[config.mk]
export PLATFORM = ihp-sg13g2
export DESIGN_NAME = pipelined_adder
export DESIGN_NICKNAME = d
export VERILOG_FILES = /design/src/rtl/pipelined_adder_pkg.sv /design/src/rtl/adder_stage.sv /design/src/rtl/pipelined_adder.sv
export SDC_FILE = /design/constraint.sdc
export NUM_CORES = 1
export LEC_CHECK = 0
export ABC_AREA = 1
export BUFFER_PORTS_ARGS = -buffer_cell sg13g2_buf_1
export CAP_MARGIN = 15
export CORE_MARGIN = 24
export CORE_UTILIZATION = 50
export DETAILED_ROUTE_END_ITERATION = 10
export PLACE_DENSITY = 0.85
export SYNTH_ARGS = -nofsm -noshare
export SYNTH_HDL_FRONTEND = slang
export SYNTH_SLANG_ARGS = --single-unit
[constraint.sdc]
create_clock -name clk -period 1.9 [get_ports clk]
set_input_delay 0.19 -clock clk [delete_from_list [all_inputs] [get_ports clk]]
set_output_delay 0.19 -clock clk [all_outputs]
set_load 0.02 [all_outputs]
[src/rtl/pipelined_adder_pkg.sv]
// rtl/pipelined_adder_pkg.sv - shared op type, segment arithmetic and configuration checks
package pipelined_adder_pkg;

    typedef enum logic {
        OP_ADD = 1'b0,
        OP_SUB = 1'b1
    } op_e;

    // Width of one carry segment; a zero stage count falls back to one segment
    function automatic int seg_width(input int width, input int stages);
        return (stages > 0) ? width / stages : width;
    endfunction

    // Legal configurations split WIDTH into STAGES equal, non-empty segments
    function automatic bit cfg_ok(input int width, input int stages);
        return (stages >= 1) && (width >= stages) && ((width % stages) == 0);
    endfunction

    // Bit position of the least significant bit of segment idx
    function automatic int seg_lo(input int idx, input int seg_w);
        return idx * seg_w;
    endfunction

endpackage

[src/rtl/adder_stage.sv]
// rtl/adder_stage.sv - one carry segment of pipelined_adder with its valid, carry and skew registers
module adder_stage
    import pipelined_adder_pkg::*;
#(
    parameter int WIDTH   = 64,
    parameter int SEG_W   = 16,
    parameter int IDX     = 0
`ifdef PIPELINED_ADDER_FLAGS_EN
    ,
    parameter bit IS_LAST = 1'b1
`endif
) (
    input  logic             clk,
    input  logic             rst_n,
    input  logic             en,
    input  logic             valid_i,
    input  logic             carry_i,
    input  logic [WIDTH-1:0] word_i,
    input  logic [WIDTH-1:0] b_i,
    output logic             valid_o,
    output logic             carry_o,
    output logic [WIDTH-1:0] word_o,
    output logic [WIDTH-1:0] b_o
`ifdef PIPELINED_ADDER_FLAGS_EN
    ,
    output logic             zero_o,
    output logic             neg_o,
    output logic             ovf_o
`endif
);
    localparam int LO = seg_lo(IDX, SEG_W);

    logic [SEG_W-1:0] seg_a;
    logic [SEG_W-1:0] seg_b;
    logic [SEG_W:0]   seg_sum;

    logic             valid_d, valid_q;
    logic             carry_d, carry_q;
    logic [WIDTH-1:0] word_d, word_q;
    logic [WIDTH-1:0] b_d, b_q;

    // Add this segment; word carries finished low sum bits and still-pending upper A bits
    always_comb begin
        seg_a   = word_i[LO +: SEG_W];
        seg_b   = b_i[LO +: SEG_W];
        seg_sum = {1'b0, seg_a} + {1'b0, seg_b} + {{SEG_W{1'b0}}, carry_i};
        valid_d = valid_q;
        carry_d = carry_q;
        word_d  = word_q;
        b_d     = b_q;
        if (en) begin
            valid_d              = valid_i;
            carry_d              = seg_sum[SEG_W];
            word_d               = word_i;
            word_d[LO +: SEG_W]  = seg_sum[SEG_W-1:0];
            b_d                  = b_i;
        end
    end

    // Stage registers hold as a whole whenever the pipe is stalled, bubbles included
    always_ff @(posedge clk or negedge rst_n) begin
        if (!rst_n) begin
            valid_q <= 1'b0;
            carry_q <= 1'b0;
            word_q  <= '0;
            b_q     <= '0;
        end else begin
            valid_q <= valid_d;
            carry_q <= carry_d;
            word_q  <= word_d;
            b_q     <= b_d;
        end
    end

    assign valid_o = valid_q;
    assign carry_o = carry_q;
    assign word_o  = word_q;
    assign b_o     = b_q;

`ifdef PIPELINED_ADDER_FLAGS_EN
    logic msb_cin;
    logic zero_d, zero_q;
    logic neg_d, neg_q;
    logic ovf_d, ovf_q;

    // Only the MSB segment sees the complete sum and the carry into bit WIDTH-1
    always_comb begin
        msb_cin = seg_a[SEG_W-1] ^ seg_b[SEG_W-1] ^ seg_sum[SEG_W-1];
        zero_d  = zero_q;
        neg_d   = neg_q;
        ovf_d   = ovf_q;
        if (en && IS_LAST) begin
            zero_d = (word_d == '0);
            neg_d  = word_d[WIDTH-1];
            ovf_d  = msb_cin ^ seg_sum[SEG_W];
        end
    end

    // Flags are registered with the same enable so they stay aligned with the sum
    always_ff @(posedge clk or negedge rst_n) begin
        if (!rst_n) begin
            zero_q <= 1'b0;
            neg_q  <= 1'b0;
            ovf_q  <= 1'b0;
        end else begin
            zero_q <= zero_d;
            neg_q  <= neg_d;
            ovf_q  <= ovf_d;
        end
    end

    assign zero_o = zero_q;
    assign neg_o  = neg_q;
    assign ovf_o  = ovf_q;
`endif

endmodule

[src/rtl/pipelined_adder.sv]
// rtl/pipelined_adder.sv - pipelined carry-segmented add/sub; PIPELINED_ADDER_FLAGS_EN adds zero/neg/ovf outputs
module pipelined_adder
    import pipelined_adder_pkg::*;
#(
    parameter int WIDTH  = 64,
    parameter int STAGES = 4
) (
    input  logic             clk,
    input  logic             rst_n,
    input  logic             in_valid,
    output logic             in_ready,
    input  logic [WIDTH-1:0] in_a,
    input  logic [WIDTH-1:0] in_b,
    input  logic             in_cin,
    input  logic             in_sub,
    output logic             out_valid,
    input  logic             out_ready,
    output logic [WIDTH-1:0] out_sum,
    output logic             out_cout
`ifdef PIPELINED_ADDER_FLAGS_EN
    ,
    output logic             out_zero,
    output logic             out_neg,
    output logic             out_ovf
`endif
);
    localparam int SEG_W = seg_width(WIDTH, STAGES);

    if (!cfg_ok(WIDTH, STAGES)) begin : g_bad_cfg
        $error("pipelined_adder: WIDTH must be a non-zero multiple of STAGES");
    end

    op_e              op;
    logic             advance;
    logic             c_eff;
    logic [WIDTH-1:0] b_eff;

    logic [STAGES:0]            valid_w;
    logic [STAGES:0]            carry_w;
    logic [STAGES:0][WIDTH-1:0] word_w;
    logic [STAGES:0][WIDTH-1:0] b_w;
    logic                       unused_b;

    // Operand conditioning and the global stall: the pipe moves only when the output slot can drain
    always_comb begin
        op      = in_sub ? OP_SUB : OP_ADD;
        b_eff   = (op == OP_SUB) ? ~in_b : in_b;
        c_eff   = in_cin ^ (op == OP_SUB);
        advance = out_ready | ~out_valid;
    end

    assign in_ready   = advance;
    assign valid_w[0] = in_valid & advance;
    assign carry_w[0] = c_eff;
    assign word_w[0]  = in_a;
    assign b_w[0]     = b_eff;

`ifdef PIPELINED_ADDER_FLAGS_EN
    logic [STAGES-1:0] zero_w;
    logic [STAGES-1:0] neg_w;
    logic [STAGES-1:0] ovf_w;
    logic              unused_flags;
`endif

    for (genvar k = 0; k < STAGES; k++) begin : g_stage
        adder_stage #(
            .WIDTH   (WIDTH),
            .SEG_W   (SEG_W),
            .IDX     (k)
`ifdef PIPELINED_ADDER_FLAGS_EN
            ,
            .IS_LAST (k == STAGES - 1)
`endif
        ) u_stage (
            .clk     (clk),
            .rst_n   (rst_n),
            .en      (advance),
            .valid_i (valid_w[k]),
            .carry_i (carry_w[k]),
            .word_i  (word_w[k]),
            .b_i     (b_w[k]),
            .valid_o (valid_w[k+1]),
            .carry_o (carry_w[k+1]),
            .word_o  (word_w[k+1]),
            .b_o     (b_w[k+1])
`ifdef PIPELINED_ADDER_FLAGS_EN
            ,
            .zero_o  (zero_w[k]),
            .neg_o   (neg_w[k]),
            .ovf_o   (ovf_w[k])
`endif
        );
    end

    assign out_valid = valid_w[STAGES];
    assign out_cout  = carry_w[STAGES];
    assign out_sum   = word_w[STAGES];
    // The B skew register leaving the last stage has no consumer
    assign unused_b  = ^b_w[STAGES];

`ifdef PIPELINED_ADDER_FLAGS_EN
    assign out_zero     = zero_w[STAGES-1];
    assign out_neg      = neg_w[STAGES-1];
    assign out_ovf      = ovf_w[STAGES-1];
    assign unused_flags = ^{zero_w, neg_w, ovf_w};
`endif

endmodule

==> results of run 1 <==
==> area by class of cell <==
class                      count  share of cell area
clock buffer                  57              0.0674
multi-input combinational   1045               0.308
sequential                   360               0.498
inverter                     140              0.0215
timing repair buffer         492               0.105
==> through the flow <==
step	hold WS [ps]	TNS [ps]	std cells	setup WS (ps)	area, µm²
2_1_floorplan	266	0	1616	138	29800
3_3_place_gp	277	0	1952	40.1	32300
3_5_place_dp	280	-345	1955	-73.9	32400
4_1_cts	12.1	-14.6	2075	-14.6	35200
5_1_grt	8.40	-2780	2094	-353	35400
6_report	50.6	-295	2094	-138	35400
==> worst reg2reg max path, stage delays in order, from the launching register on <==
cell and delay, ps:
dfrbpq_2 190, xor2_1 140, nand2_2 60, o21ai_1 70
nand2_2 80, nand2_2 40, buf_1 70, buf_1 60
buf_1 60, buf_1 80, buf_1 100, buf_1 80
buf_1 60, buf_1 70, buf_1 70, buf_1 60
buf_1 70, buf_1 70, buf_1 70, buf_1 80
buf_2 80, o21ai_1 70, xnor2_1 100, a21oi_1 60
==> layout by cell type (no fill, tap or decap), drive strengths merged <==
cell type / count
nand2: 296
dfrbpq: 360
a22oi: 2
nand3b: 13
nor2b: 9
o21ai: 107
nor2: 144
inv: 140
xor2: 42
nand2b: 24
mux2: 155
xnor2: 77
nand3: 49
or2: 1
a21oi: 122
nand4: 1
buf: 549
a21o: 3
==> final timing paths <==
| path | depth (start not counted) | end |
|---|---|---|
| max | 23 | g_stage[1].u_stage.word_o[19] |
| min | 3 | g_stage[0].u_stage.word_o[29] |
| max in group asynchronous | 5 | g_stage[3].u_stage.word_o[13] |
| max reg2reg | 23 | g_stage[1].u_stage.word_o[19] |
| min reg2reg | 2 | g_stage[3].u_stage.word_o[45] |
| min in group asynchronous | 2 | g_stage[2].u_stage.b_o[61] |
==> per-layer routing <==
metal,vias to the layer above,track usage
Metal1,6482,-
Metal2,5296,0.211
Metal3,201,0.114
Metal5,-,0
Metal4,0,0.00473
==> power by group <==
part	switching (mW)	internal (mW)	total [mW]
Clock	2.09	4.00	6.09
Combinational	4.12	3.56	7.68
Sequential	1.12	14.7	15.8
Total	7.33	22.2	29.6
==> flip-flops by register name, summed over array words and instances, names as in the netlist <==
register and count:
g_stage.u_stage.b_o 96, g_stage.u_stage.carry_o 4, g_stage.u_stage.word_o 256, g_stage.u_stage.valid_o 4
==> cells by family after synthesis <==
| family | count (synthesis) | share of synthesized area |
|---|---|---|
| xor gates and xnor gates | 119 | 0.0580 |
| buffers and inverters | 211 | 0.0437 |
| and+or+nand+nor | 537 | 0.140 |
| DFF | 360 | 0.592 |
| muxes | 155 | 0.0944 |
| AOI/OAI and AO/OA | 234 | 0.0717 |
==> repair_timing <==
item / CTS / global route
resized for setup: 1 / 31
pin swaps: 3 / 9
endpoints found under the hold margin: 0 / 0
setup buffers: 63 / 33
gates cloned: 0 / 0
setup endpoints to repair: 7 / 18
hold buffers: 0 / 0
==> impl_metrics.csv, run 1 <==
group,metric,value,unit
run_status,status,"complete, but fails checks",
run_status,violations,"negative setup slack",
worst_setup_path,worstPathCellList,"xor2_1 -> nand2_2 -> o21ai_1 -> nand2_2 -> nand2_2 -> buf_1 -> buf_1 -> buf_1 -> buf_1 -> buf_1 -> buf_1 -> buf_1 -> buf_1 -> buf_1 -> buf_1 -> buf_1 -> buf_1 -> buf_1 -> buf_1 -> buf_2 -> o21ai_1 -> xnor2_1 -> a21oi_1",
worst_setup_path,crit_top_cell,"buf_1",
clock_network,cts_tree,"built",
synth,yosysUniqueCellTypes,22,
synth,yosysMostFrequentCell,"dfrbpq_1",
worst_setup_path,start_kind,"flip-flop",
sta,setup_slack,-138,ps
place,gp_congestion,0.527,
synth,synth_common_cells,"360 x dfrbpq_1, 286 x nand2_1, 155 x mux2_1",
synth,yosys-top-cells-area,"dfrbpq_1 59%, mux2_1 9.4%, nand2_1 7.0%, xnor2_1 3.8%, a21oi_1 3.7%",
clock_network,path_clk_slew,30,ps
final_layout,n_antenna_cell,0,
worst_setup_path,cp.buffers_inverters,15,
detailed_routing,routed.top_layer,"Metal4",
pwr,total_power,29.6,mW
hold_path,hp-start,"in_a[29]",
clock_network,cts_max_level,3,
worst_setup_path,crit_path_max_incr_delay,190,ps
floorplanning,die_y,292,µm
floorplanning,core_area,0.0581,mm²
clock_network,cts_made_buffers,54,
detailed_routing,ant_nets,0,
detailed_routing,routed-wl-metal3,21.0,mm
worst_setup_path,cp_top_family,"buffers and inverters",
worst_setup_path,ff2ff_setup_slack,-140,ps
final_layout,drive_gt1_frac,0.0578,
pwr,powerDensity,834,mW/mm²
synth,netlist.area_leader.share,0.592,
clock_network,cts_sinks,360,
final_layout,fill_cells,2817,
clock_network,cts_root_buf,"buf_8",
final_layout,post-route-util,0.610,
pwr,ir_worst_vdd,13.0,mV
detailed_routing,routed_wl,52.8,mm
detailed_routing,vias_per_cell,5.72,
floorplanning,die_w,292,µm
grt,grt_use_total,0.0798,
sta,fmax,491,MHz
worst_setup_path,crit_path_end_kind,"flip-flop",
final_layout,regArea,0.0176,mm²
detailed_routing,drt-pass1-iter-count,5,
detailed_routing,metal4_length,1.65,mm
final_layout,area_growth_syn_to_layout,18.9,%
detailed_routing,first_iter_violations,589,
sta,min_period,2040,ps
sta,slew_headroom,0.837,
synth,yosysTopAreaCell,"dfrbpq_1",
detailed_routing,wl_metal2,30.1,mm
hold_path,hp-class,"in2reg",
job,drv_cap,0,
sta,slew_viol_final,0,
synth,ys_warn_count,1,
final_layout,fin_nets,2227,
sta,period_share,1.07,
grt,overflow,0,
grt,antenna_found_initial,0,
synth,ys_seq_area_frac,0.592,
sta,worst_pin_slew,409,ps
synth,synth_top_flop_cell,"dfrbpq_1",
worst_setup_path,critPathKind,"reg2reg",
clock_network,clk_latency,330,ps
sta,setup_violations,5,
worst_setup_path,crit_path_top_delay_cell,"dfrbpq_2",
detailed_routing,drcViolationCount,0,
synth,syn_area,0.0298,mm²
floorplanning,nWellTaps,0,
grt,grt_start_max_net_pins,9,
floorplanning,start_util,0.513,
floorplanning,io_pins,201,
detailed_routing,avgRoutedWirePerCell,25.2,µm
synth,syn_area_per_cell,18.4,µm²
synth,syn_inst,1616,
grt,grt_pass1_vias,12200,
worst_setup_path,crit_required,2100,ps
sta,finalClockSkew,19.0,ps
worst_setup_path,reg2reg_from,"g_stage[0].u_stage.b_o[16]",
sta,drv_fanout,0,
worst_setup_path,startpoint,"g_stage[0].u_stage.b_o[16]",
detailed_routing,vias,12000,
worst_setup_path,crit_fanout,3,
sta,rsz0062_at_grt,"yes",
place,dp_hpwl,40.9,mm
sta,finalHoldViolations,0,
final_layout,multi_input_area,0.0109,mm²
place,io_buffers,200,
clock_network,clock_path_buffers,3,
synth,syn_nets,1750,
floorplanning,placementRows,63,
pwr,p_leak,1670,nW
worst_setup_path,cp.arrival,2240,ps
grt,grt_pass1_wl,81.8,mm
floorplanning,dieArea,0.0853,mm²
synth,ys_ff_latch,360,
Power figures use the tool's default switching activity.
==> run 2, diff against run 1 <==
PLACE_DENSITY = 0.83   (was 0.85)
SYNTH_HIERARCHICAL = 1   (was default)
==> run 2 against run 1 <==
  * The flow now finishes without violations
  * Routed wire length decreased by 7.4%
  * Utilization decreased by 3.1 points
  * Sequential cell count unchanged
  * Synthesized cell count decreased by 13%
  * Critical path type unchanged
  * Largest cell class unchanged
  * Highest routed layer is now Metal5
==> impl_metrics.csv, run 2 <==
group,metric,value,unit
floorplanning,die_y,294,µm
final_layout,drive_gt1_frac,0.0823,
synth,ys_warn_count,7,
floorplanning,dieArea,0.0863,mm²
place,gp_congestion,0.502,
synth,syn_inst,1400,
sta,period_share,0.904,
sta,setup_violations,0,
worst_setup_path,crit_required,2090,ps
grt,grt_start_max_net_pins,9,
final_layout,multi_input_area,0.0112,mm²
sta,finalHoldViolations,0,
worst_setup_path,rr_endpoint,"g_stage[2].u_stage/carry_o",
synth,syn_nets,1534,
final_layout,n_antenna_cell,0,
worst_setup_path,reg2regPathDepth,22,
floorplanning,core_area,0.0593,mm²
run_status,status,"finished clean",
sta,slew_headroom,0.845,
worst_setup_path,start_kind,"flip-flop",
clock_network,cts_tree,"built",
floorplanning,start_util,0.509,
hold_path,worstHoldPathCells,2,
floorplanning,nWellTaps,0,
pwr,p_leak,1830,nW
final_layout,layout_common_cells,"360 x dfrbpq_1, 341 x buf_1, 292 x mux2_1",
detailed_routing,routed_wl,48.9,mm
detailed_routing,drcViolationCount,0,
worst_setup_path,ff2ff_setup_slack,180,ps
sta,fin_setup_tns,0,ps
detailed_routing,ant_nets,0,
clock_network,path_clk_slew,30,ps
grt,overflow,0,
final_layout,area_growth_syn_to_layout,13.9,%
sta,drv_fanout,0,
worst_setup_path,crit_fanout,3,
synth,syn_area,0.0302,mm²
pwr,total_power,28.7,mW
sta,finalClockSkew,16.1,ps
worst_setup_path,crit_path_end_kind,"flip-flop",
floorplanning,placementRows,64,
final_layout,largest_reg_flops,256,
clock_network,cts_made_buffers,54,
final_layout,fill_cells,2853,
clock_network,clock_path_buffers,3,
floorplanning,io_pins,201,
sta,rsz0062_at_grt,"no",
sta,timing.hold.ws,56.7,ps
clock_network,clk_latency,320,ps
final_layout,regArea,0.0176,mm²
grt,grt_pass1_wl,76.9,mm
worst_setup_path,startpoint,"g_stage[1].u_stage/b_o[32]",
detailed_routing,first_iter_violations,504,
job,drv_cap,0,
detailed_routing,vias,10300,
detailed_routing,drt-pass1-iter-count,4,
clock_network,cts_root_buf,"buf_8",
clock_network,cts_sinks,360,
pwr,powerDensity,835,mW/mm²
sta,slew_viol_final,0,
sta,fmax,582,MHz
detailed_routing,vias_per_cell,5.90,
worst_setup_path,reg2reg_from,"g_stage[1].u_stage/b_o[32]",
grt,antenna_found_initial,0,
hold_path,hp-class,"in2reg",
sta,worst_pin_slew,390,ps
sta,min_period,1720,ps
detailed_routing,avgRoutedWirePerCell,27.9,µm
clock_network,cts_max_level,3,
pwr,ir_worst_vdd,8.69,mV
grt,grt_pass1_vias,11100,
final_layout,final-instance-count-excl-fill,1750,
floorplanning,die_w,294,µm
worst_setup_path,cp-endpoint,"g_stage[2].u_stage/carry_o",
worst_setup_path,cp.arrival,1910,ps
grt,grt_use_total,0.0745,
place,placedCellCount,1692,
place,dp_hpwl,38.2,mm
synth,syn_area_per_cell,21.6,µm²
final_layout,fin_nets,1883,
final_layout,final_common_cell,"dfrbpq_1",
worst_setup_path,critPathKind,"reg2reg",
place,io_buffers,200,
-- run 2: worst min-delay path by stage --
| stage | start | to | slack, ps |
|---|---|---|---|
| after floorplan | g_stage[0].u_stage/word_o[15] | g_stage[0].u_stage/word_o[15] | 270 |
| after global placement | g_stage[1].u_stage/word_o[26] | g_stage[1].u_stage/word_o[26] | 280 |
| after detailed placement | g_stage[3].u_stage/word_o[63] | g_stage[3].u_stage/word_o[63] | 290 |
| after CTS | in_a[26] | g_stage[0].u_stage/word_o[26] | 20 |
| after global routing | in_a[33] | g_stage[0].u_stage/word_o[33] | 3 |
| final | in_a[33] | g_stage[0].u_stage/word_o[33] | 60 |
-- run 2: through the flow --
stage	setup WS, ps	utilization	area, µm²
3_5_place_dp	-200	0.539	32000
3_3_place_gp	-42.0	0.539	32000
5_1_grt	7.25	0.580	34400
6_report	183	0.580	34400
2_1_floorplan	213	-	30200
4_1_cts	131	0.579	34400
-- run 2: layout make-up --
| cell class | instances | area share |
|---|---|---|
| clock buffers | 57 | 0.0695 |
| inverters | 80 | 0.0127 |
| multi-input cells | 895 | 0.327 |
| flip-flops and latches | 360 | 0.513 |
| repair buffers | 358 | 0.0782 |
-- run 2: power by group --
group | switching (mW) | internal, mW
registers | 1.28 | 14.5
logic | 3.31 | 3.50
clock network | 2.11 | 4.00
-- run 2: what timing repair did --
item	4_1_cts	5_1_grt
resized for setup	0	1
setup endpoints to repair	0	2
hold buffers	0	1
setup buffers	0	0
endpoints found under the hold margin	0	1
-- run 2: per-layer routing --
layer	routed length, µm	track usage
Metal2	27900	0.191
Metal5	5	0
Metal3	20600	0.115
Metal4	438	0
-- run 2: worst max-delay path, stage by stage, from the launching register on --
cell      delay [ps]
dfrbpq_1         200
nor2_2            50
o21ai_1          150
nand2_2           70
nand2_2           50
nand2_2           50
nand2_2           50
nand2_2           60
nand2_2           40
nand3_1          100
nand2_2           80
nand2_2           60
nand2_2           50
nand2_2           50
nand2_2           70
nand2_2           60
nand2_2           50
nand2_2           60
nand3_1           70
nand2_2           70
nand2_1           40
nand3_1           70
nand2_1           40
==> run 3, diff against run 2 <==
ABC_AREA = default   (was 1)
PLACE_DENSITY = 0.82   (was 0.83)
==> run 3 against run 2 <==
  * Clock skew down 9.3 ps
  * Utilization down 0.16 points
  * Global-route usage up 0.17 points
  * Register-to-register slack worse by 140 ps
  * Final area up 5.9%
  * Routed wire length up 9.1%
  * Clock-buffer cell count unchanged
  * Die area up 4.9%
  * Sequential cell count unchanged
  * Sequential power up 3%
  * Non-clock buffer count up 46
==> impl_metrics.csv, run 3 <==
group,metric,value,unit
floorplanning,core_area,0.0630,mm²
floorplanning,dieArea,0.0905,mm²
detailed_routing,avgRoutedWirePerCell,29.1,µm
place,gp_congestion,0.519,
grt,grt_pass1_wl,82.9,mm
place,placedInstanceArea,0.0339,mm²
worst_setup_path,critPathKind,"reg2reg",
run_status,status,"finished clean",
synth,ys_warn_count,7,
detailed_routing,vias,11600,
final_layout,stdcell_area,0.0364,mm²
hold_path,hp-class,"in2reg",
clock_network,clk_latency,330,ps
pwr,ir_worst_vdd,9.04,mV
worst_setup_path,crit_required,2110,ps
place,placedCellCount,1764,
detailed_routing,routed_wl,53.3,mm
synth,syn_area,0.0320,mm²
clock_network,clock_path_buffers,3,
sta,setup_violations,0,
final_layout,drive_gt1_frac,0.0632,
final_layout,final-instance-count-excl-fill,1835,
grt,grt_use_total,0.0762,
floorplanning,placementRows,66,
final_layout,layout_common_cells,"378 x buf_1, 356 x dfrbpq_1, 325 x mux2_1",
pwr,p_leak,1950,nW
sta,finalClockSkew,6.87,ps
job,drv_cap,0,
synth,syn_inst,1473,
grt,overflow,0,
worst_setup_path,crit_fanout,4,
sta,slew_viol_final,0,
synth,syn_area_per_cell,21.7,µm²
sta,fmax,539,MHz
synth,syn_nets,1607,
sta,finalHoldViolations,0,
clock_network,cts_made_buffers,54,
final_layout,final_common_cell,"buf_1",
detailed_routing,drcViolationCount,0,
sta,worst_pin_slew,302,ps
place,dp_hpwl,41.8,mm
worst_setup_path,crit_path_end_kind,"flip-flop",
floorplanning,die_w,301,µm
sta,period_share,0.977,
detailed_routing,ant_nets,0,
clock_network,cts_tree,"built",
detailed_routing,drt-pass1-iter-count,5,
final_layout,n_antenna_cell,0,
floorplanning,start_util,0.508,
clock_network,cts_max_level,3,
worst_setup_path,start_kind,"flip-flop",
sta,drv_fanout,0,
clock_network,cts_sinks,360,
detailed_routing,first_iter_violations,624,
floorplanning,nWellTaps,0,
final_layout,fin_nets,1968,
final_layout,largest_reg_flops,256,
worst_setup_path,cp.arrival,2060,ps
detailed_routing,vias_per_cell,6.33,
clock_network,cts_root_buf,"buf_8",
floorplanning,die_y,301,µm
floorplanning,io_pins,201,
grt,grt_start_max_net_pins,9,
sta,slew_headroom,0.880,
sta,min_period,1860,ps
final_layout,area_growth_syn_to_layout,13.9,%
pwr,powerDensity,837,mW/mm²
clock_network,path_clk_slew,30,ps
grt,grt_pass1_vias,12200,
place,io_buffers,200,
grt,antenna_found_initial,0,
==> run 3: cell types whose count changed in the layout (fill, tap and decap cells not counted), moves of 20 or more <==
cell      before  now
buf_1        341  378
a21oi_1       81   61
a221oi_1       0   27
inv_1         79   39
mux2_1       292  325
nand2_2       60    6
o21ai_1       20   74
nand2_1      138   52
xnor2_1       32   82
==> run 3: cell type report <==
cell class / instances / area, µm²
fillers: 3045 / 26600
flip-flops and latches: 360 / 17600
multi-input cells: 972 / 13100
repair buffers: 404 / 3070
clock buffers: 57 / 2390
inverters: 42 / 234
==> run 3: per-stage QoR <==
stage	setup TNS [ps]	utilization	hold WS [ps]	setup WS, ps	power [mW]
after floorplan	0	-	268	180	22.1
after global placement	-194	0.538	278	-27.7	23.9
after detailed placement	-698	0.538	282	-87.0	24.3
after CTS	0	0.576	13.1	31.4	30.5
after global routing	-195	0.578	1.27	-75.5	31.9
final	0	0.578	53.0	43.3	30.5
==> run 3: worst paths after layout <==
| path | depth (start not counted) | slack [ps] | end | startpoint |
|---|---|---|---|---|
| setup / recovery | 12 | 40 | g_stage[3].u_stage/word_o[63] | g_stage[2].u_stage/b_o[49] |
| min in group asynchronous | 2 | 200 | g_stage[1].u_stage/word_o[32] | rst_n |
| hold reg to reg | 2 | 290 | g_stage[0].u_stage/word_o[6] | g_stage[0].u_stage/word_o[6] |
| setup reg to reg | 12 | 40 | g_stage[3].u_stage/word_o[63] | g_stage[2].u_stage/b_o[49] |
| hold / removal | 2 | 50 | g_stage[0].u_stage/word_o[32] | in_a[32] |
| max in group asynchronous | 5 | 1070 | g_stage[0].u_stage/b_o[57] | rst_n |
==> run 3: report_power, final <==
part	internal, mW	switching, mW
logic	4.36	3.78
clock network	4.00	2.13
registers	14.6	1.58
==> run 3: routing by layer <==
| metal | GRT usage | routed length [µm] | part of all wire | vias to the layer above |
|---|---|---|---|---|
| Metal4 | 0.00114 | 1370 | 0.026 | 0 |
| Metal1 | - | - | - | 6136 |
| Metal3 | 0.118 | 22900 | 0.43 | 203 |
| Metal2 | 0.194 | 29100 | 0.55 | 5268 |
| Metal5 | 0 | 0 | 0 | - |
==> run 3: worst max-delay path, cell delays in order (launching register included) <==
cell and delay, ps:
dfrbpq_1 200, nor2_1 70, or3_1 110, a221oi_1 80
buf_2 100, a221oi_1 250, buf_1 130, a221oi_1 90
or4_1 250, a221oi_1 160, buf_2 120, nand4_1 100
nand3_1 60
==> run 3: repair_timing <==
item / CTS / global route
endpoints found under the setup margin: 2 / 6
hold buffers: 0 / 1
pin swaps: 1 / 9
setup buffers: 1 / 12
resized for setup: 0 / 7
endpoints found under the hold margin: 0 / 1
